[config.mk]
export PLATFORM = asap7
export DESIGN_NAME = mix_column
export DESIGN_NICKNAME = d
export VERILOG_FILES = /design/src/rtl/mix_column.sv
export SDC_FILE = /design/constraint.sdc
export NUM_CORES = 1
export LEC_CHECK = 0
export ABC_AREA = 0
export BUFFER_PORTS_ARGS = -buffer_cell BUFx2_ASAP7_75t_R
export CAP_MARGIN = 10
export CORE_MARGIN = 3
export CORE_UTILIZATION = 62
export CORNER = TC
export DETAILED_ROUTE_END_ITERATION = 10
export PLACE_DENSITY = 0.95
export SLEW_MARGIN = 30
export SYNTH_ARGS = -nofsm -noshare
export SYNTH_HDL_FRONTEND = slang
export SYNTH_SLANG_ARGS = --single-unit
[constraint.sdc]
# times in ps, capacitances in fF
create_clock -name clk -period 390 [get_ports clk]
set_input_delay 78 -clock clk [delete_from_list [all_inputs] [get_ports clk]]
set_output_delay 78 -clock clk [all_outputs]
set_load 1 [all_outputs]
[src/rtl/mix_column.sv]
// One output byte of AES MixColumns / InvMixColumns over GF(2^8), poly 0x11B.
// The byte is picked by row and registered with one cycle of latency.
module mix_column (
   input  logic       clk,
   input  logic       rst,
   input  logic       in_valid,
   input  logic       inv,
   input  logic [1:0] row,
   input  logic [7:0] col_in0,
   input  logic [7:0] col_in1,
   input  logic [7:0] col_in2,
   input  logic [7:0] col_in3,
   output logic [7:0] col_out,
   output logic       out_valid
);

   function automatic logic [7:0] xtime(input logic [7:0] x);
      xtime = {x[6:0], 1'b0} ^ (x[7] ? 8'h1b : 8'h00);
   endfunction

   logic [7:0] w_a   [4];
   logic [7:0] w_xt1 [4];
   logic [7:0] w_xt2 [4];
   logic [7:0] w_xt3 [4];
   logic [7:0] w_m2  [4];
   logic [7:0] w_m3  [4];
   logic [7:0] w_m9  [4];
   logic [7:0] w_mb  [4];
   logic [7:0] w_md  [4];
   logic [7:0] w_me  [4];
   logic [7:0] w_fwd;
   logic [7:0] w_inv;
   logic [7:0] w_res;

   assign w_a[0] = col_in0;
   assign w_a[1] = col_in1;
   assign w_a[2] = col_in2;
   assign w_a[3] = col_in3;

   // Every constant product of every byte is formed; the row mux then picks them.
   always_comb begin
      for (int k = 0; k < 4; k++) begin
         w_xt1[k] = xtime(w_a[k]);
         w_xt2[k] = xtime(w_xt1[k]);
         w_xt3[k] = xtime(w_xt2[k]);
         w_m2[k]  = w_xt1[k];
         w_m3[k]  = w_xt1[k] ^ w_a[k];
         w_m9[k]  = w_xt3[k] ^ w_a[k];
         w_mb[k]  = w_xt3[k] ^ w_xt1[k] ^ w_a[k];
         w_md[k]  = w_xt3[k] ^ w_xt2[k] ^ w_a[k];
         w_me[k]  = w_xt3[k] ^ w_xt2[k] ^ w_xt1[k];
      end
   end

   always_comb begin
      w_fwd = 8'h00;
      w_inv = 8'h00;
      case (row)
         2'd0: begin
            w_fwd = w_m2[0] ^ w_m3[1] ^ w_a[2]  ^ w_a[3];
            w_inv = w_me[0] ^ w_mb[1] ^ w_md[2] ^ w_m9[3];
         end
         2'd1: begin
            w_fwd = w_a[0]  ^ w_m2[1] ^ w_m3[2] ^ w_a[3];
            w_inv = w_m9[0] ^ w_me[1] ^ w_mb[2] ^ w_md[3];
         end
         2'd2: begin
            w_fwd = w_a[0]  ^ w_a[1]  ^ w_m2[2] ^ w_m3[3];
            w_inv = w_md[0] ^ w_m9[1] ^ w_me[2] ^ w_mb[3];
         end
         default: begin
            w_fwd = w_m3[0] ^ w_a[1]  ^ w_a[2]  ^ w_m2[3];
            w_inv = w_mb[0] ^ w_md[1] ^ w_m9[2] ^ w_me[3];
         end
      endcase
   end

   assign w_res = inv ? w_inv : w_fwd;

   logic [7:0] r_col_out;
   logic       r_out_valid;

   always_ff @(posedge clk) begin
      if (rst) begin
         r_col_out   <= 8'h00;
         r_out_valid <= 1'b0;
      end else begin
         r_out_valid <= in_valid;
         if (in_valid) r_col_out <= w_res;
      end
   end

   assign col_out   = r_col_out;
   assign out_valid = r_out_valid;

endmodule

==> out/metrics.cfg, run 1 <==
[run_status]
status=finished, final reports clean

[synth]
seq_area_frac_synth_pct=4.082
synth_area_sq_um=64.30
syn-num-nets=479
synth_comb_area_leader=XOR/XNOR gates
synth_cell_types=23
synth-simple-area-share_pct=4.785
synth_area_leader_cell=XNOR2x2
synthAdderAreaFrac_pct=0
synth_warnings=1
synth-compound-area-share_pct=9.569
ys_seq_elements=9
synthCells=441
synth-xor-area-share_pct=75.62
yosysTopAreaCellShare_pct=47.39
synth.avg_cell_area_sq_um=0.1458
synth.area.top_cells=XNOR2x2, XNOR2x1, XOR2x2, AO21x1, DFFHQNx1

[clock_tree]
insertion_delay_ps=38
ctsHoldBuffers=0
cts-htree-levels=1
clk_path_buf_depth=2
cts_resized=0
cts_buffers=3
tritoncts=done
cts-root-buf=BUFx2
cts.sinks=9
cts_setup_buffers=0
clkTransAtPathRegs_ps=18

[die]
die_area_sq_um=261.9
ios=47
rows=36
die_w_um=16.18
start_util_pct=65.16
core_sq_um=98.68
die_y_um=16.18

[pwr]
power-per-cell-area_nw_per_um2=8711
leakage_nw=52.93
ir_drop_mv=2.956
report.power.total_mw=0.6180

[critical_path]
critical_path_buf_inv_count=2
startpoint=col_in3[5]
critPathMostFrequentCell=XNOR2x2
crit_cells=10
worstSetupStartpointType=primary input
ff2ff_path_depth=6
crit_fanout=7
cp.required_ps=424
crit_path_top_delay_cell=XNOR2x2
reg2reg_slack_ps=180
critPathArrivalTime_ps=394
max_stage_delay_ps=42
critical_path_class=in2reg
r2r-end=col_out[4]
crit_path_end_kind=flop
r2r_start=col_out[4]
worstPathCellList=BUFx2 -> BUFx3 -> XNOR2x2 -> XNOR2x1 -> XNOR2x2 -> XNOR2x2 -> XNOR2x1 -> AO221x1 -> OA211x2 -> OA21x2
cp_top_family=XOR/XNOR gates
crit_end=col_out[5]

[min_path]
hold_path_class=reg2reg
min_path_cells=2

[layout]
fillers=419
fin_cells=579
final-seq-area_sq_um=2.624
area_growth_syn_to_layout_pct=10.34
nets=546
fin_area_sq_um=70.95
diodes=0
multi_input_area_sq_um=57.85
layout-drive-gt1-share_pct=69.03
final_core_util_pct=71.90

[timing]
skew_ps=0
fin_setup_tns_ps=0
rsz0062_at_grt=no
finalHoldViolCount=0
clock.fmax_ghz=2.783
fin_crit_sh_pct=92.13
tightest_slew_ps=93.47
drv_slew=0
slew_headroom_pct=70.79
setup_viol=0
fin_crit_ps=359.3

[drt]
dr.pass1.iters=4
wl_per_cell_um=2.575
wl_m4_um=198
dr.max_layer_used=M5
wl_m2_um=480
m3_length_um=736
drt_iter0_drc=41
vias=3982
drc=0
viasPerCell=6.877
ant_nets=0
routed_wirelength_um=1491

[placed_design]
placed_cell_area_sq_um=70.65
dpl.hpwl_um=1368
placed_cells=575
place_congestion=0.6022
io_buffers=46

[job]
drv_cap=0

[global_route]
grt_usage_pct=6.730
overflow=0
grt_pass1_wl_um=2242
grt_max_degree=14
grt_pass1_vias=3781

final cells by class:
cell class / count / share of cell area, %
sequential: 9 / 3.699
tap: 72 / 2.959
clock buffer: 4 / 0.4110
timing repair buffer: 91 / 10.52
multi-input combinational: 389 / 81.55
inverter: 14 / 0.8631
worst register-to-register path, stage by stage, from the launching register on:
cell	delay, ps
DFFHQNx1	58
INVx1	15
AO21x1	22
AO221x1	30
AO221x1	30
AND2x2	19
OA211x2	34
power breakdown:
| group | leakage, nW | switching (mW) | internal (mW) |
|---|---|---|---|
| combinational | 50.6 | 0.212 | 0.351 |
| sequential | 2.03 | 0.00213 | 0.0333 |
| clock | 0.273 | 0.00918 | 0.0104 |
| total | 52.9 | 0.223 | 0.395 |
state kept, by name (all words and copies together), names as in the netlist:
name,flops
col_out,8
out_valid,1
cell usage in the layout, fill, tap and decap left out, drive strengths merged:
cell type	count
OR2	1
AND3	5
NAND2	3
OA21	6
AND2	15
AO21	30
AO22	2
NOR2	10
OR3	1
DFFHQN	9
AO32	1
OA211	3
INV	14
XOR2	41
AO221	15
XNOR2	256
BUF	95
cell families (layout without fill, tap and decap cells):
| logic type | Yosys count | after routing |
|---|---|---|
| flops | 9 | 9 |
| xor+xnor | 297 | 297 |
| buf+inv | 43 | 109 |
| simple gates | 35 | 35 |
| compound gates | 57 | 57 |
metrics by stage:
stage	setup WS (ps)	hold WS (ps)
after global placement	-2.820	68.56
after CTS	33.53	69.23
after floorplan	20.82	70.08
final	30.70	68.73
after detailed placement	-8.679	69.35
after global routing	27.92	72.85
metal layers:
metal / vias up / track usage (%)
M1: 1417 / -
M2: 2207 / 14.18
M3: 312 / 14.16
M4: 46 / 1.986
M5: 0 / 2.061
M6: 0 / 0
M7: - / 0
Yosys cell counts (all sizes together):
master,n
AO32,1
OR2,1
NOR2,10
AO221,15
XOR2,41
BUF,29
AND2,15
DFFHQN,9
NAND2,3
OR3,1
OA21,6
INV,14
OA211,3
AO21,30
XNOR2,256
AND3,5
AO22,2
worst min path at each step:
| stage | end | startpoint | slack, ps |
|---|---|---|---|
| CTS | col_out[6] | col_out[6] | 69 |
| global route | col_out[6] | col_out[6] | 73 |
| finish | col_out[6] | col_out[6] | 69 |
| floorplan | col_out[6] | col_out[6] | 70 |
| detailed placement | col_out[6] | col_out[6] | 69 |
| global placement | col_out[6] | col_out[6] | 69 |
Note: power is estimated with default switching activity, not from simulation.
==> run 2: changes to the inputs <==
--- a/config.mk
+++ b/config.mk
@@ -11,6 +11,7 @@
 export CORE_MARGIN = 3
 export CORE_UTILIZATION = 62
 export CORNER = TC
+export CTS_BUF_LIST = BUFx4_ASAP7_75t_R
 export DETAILED_ROUTE_END_ITERATION = 10
 export PLACE_DENSITY = 0.95
 export SLEW_MARGIN = 30
==> run 2 against run 1 <==
Compared with the run above:
- global-route usage hardly changed
- design area is 0.16% higher
- power is 1.4% higher
- first-iteration DRC count is 29% higher
- clock skew stayed put
- register-to-register slack hardly changed
- sequential share of layout area hardly changed
- combinational power hardly changed
- utilization is 0.12 points higher
- non-clock buffer count stayed put
- largest cell class unchanged
==> out/metrics.cfg, run 2 (synthesized netlist as in run 1, its figures left out) <==
[layout]
layout.cells.most_common_list=XNOR2x2, XNOR2x1, BUFx2
largest_register_ffs=8
layout-drive-gt1-share_pct=69.03
nets=546
area_growth_syn_to_layout_pct=10.52
final_common_cell=XNOR2x2
fin_cells=579
diodes=0

[global_route]
overflow=0
grt_pass1_vias=3786
grt_max_degree=14
grt_pass1_wl_um=2242
grt_usage_pct=6.738

[die]
core_sq_um=98.68
rows=36
die_w_um=16.18
die_area_sq_um=261.9
die_y_um=16.18
ios=47
start_util_pct=65.16

[drt]
wl_per_cell_um=2.582
routed_wirelength_um=1495
ant_nets=0
drt_iter0_drc=53
vias=3998
drc=0
viasPerCell=6.905
dr.pass1.iters=2

[timing]
tightest_slew_ps=96.29
fin_crit_ps=351.2
drv_slew=0
clock.fmax_ghz=2.848
finalHoldViolCount=0
slew_headroom_pct=69.91
fin_crit_sh_pct=90.04
skew_ps=0
fin_setup_tns_ps=0
rsz0062_at_grt=no
setup_viol=0

[critical_path]
crit_path_top_delay_cell=XNOR2x2
ff2ff_path_depth=6
critPathArrivalTime_ps=394
max_stage_delay_ps=42
cp.required_ps=433
crit_fanout=7
critical_path_class=in2reg
worstPathCellList=BUFx2 -> BUFx3 -> XNOR2x2 -> XNOR2x1 -> XNOR2x2 -> XNOR2x2 -> XNOR2x1 -> AO221x1 -> OA211x2 -> OA21x2
worstSetupStartpointType=primary input
crit_path_end_kind=flop
critPathMostFrequentCell=XNOR2x2

[placed_design]
place_congestion=0.6022
dpl.hpwl_um=1368
placed_cells=575
io_buffers=46

[clock_tree]
cts_buffers=3
cts_resized=0
ctsHoldBuffers=0
cts.sinks=9
tritoncts=done
insertion_delay_ps=46
clkTransAtPathRegs_ps=14
cts-root-buf=BUFx4
cts_setup_buffers=0
clk_path_buf_depth=2
cts-htree-levels=1

[pwr]
leakage_nw=53.14
report.power.total_mw=0.6265
ir_drop_mv=3.310
power-per-cell-area_nw_per_um2=8816

[min_path]
hold_path_class=reg2reg
min_path_cells=2

[job]
drv_cap=0

[run_status]
status=finished, final reports clean

## run 2: cell types whose count changed in the layout (fill, tap and decap cells not counted)
cell	change
BUFx4	+4
BUFx2	-4
## run 2: path summary, 6_finish.rpt
kind,from,slack [ps],endpoint
hold / removal,col_out[6],69,col_out[6]
setup / recovery,col_in3[5],39,col_out[5]
hold reg to reg,col_out[6],69,col_out[6]
setup reg to reg,col_out[4],181,col_out[4]
## run 2: routing by layer
metal | wire [um] | track usage (%) | vias up | part of all wire (%)
M7 | 0 | 0 | - | 0
M5 | 76 | 2.152 | 0 | 5.1
M3 | 740 | 14.16 | 307 | 49
M1 | - | - | 1418 | -
M6 | 0 | 0 | 0 | 0
M2 | 479 | 14.18 | 2230 | 32
M4 | 198 | 1.942 | 43 | 13
## run 2: critical path: cells and delay by family
family	cells	cell delay [ps]
XOR/XNOR	5	164
AO/OA/AOI/OAI	3	87
buffers and inverters	2	60
## run 2: per-stage QoR
step / utilization, % / hold slack [ps] / setup WS, ps / cell area (sq um)
floorplan: - / 70.08 / 20.82 / 64.30
global placement: 71.60 / 68.56 / -2.820 / 70.65
detailed placement: 71.60 / 69.35 / -8.679 / 70.65
CTS: 72.02 / 69.51 / 42.20 / 71.06
global route: 72.02 / 73.12 / 35.47 / 71.06
finish: 72.02 / 68.53 / 38.84 / 71.06
## run 2: final cells by class
class / instances / area (sq um)
flip-flops and latches: 9 / 2.624
multi-input cells: 389 / 57.85
well taps: 72 / 2.100
inverters: 14 / 0.6124
repair buffers: 91 / 7.465
clock buffers: 4 / 0.4082
fillers: 417 / 27.61
## run 2: report_power, final
group	internal (mW)	leakage, nW	switching (mW)	total (mW)
Sequential	0.0334	2.03	0.00213	0.0356
Combinational	0.351	50.6	0.212	0.563
Clock	0.0182	0.477	0.00922	0.0275
Total	0.403	53.1	0.224	0.626
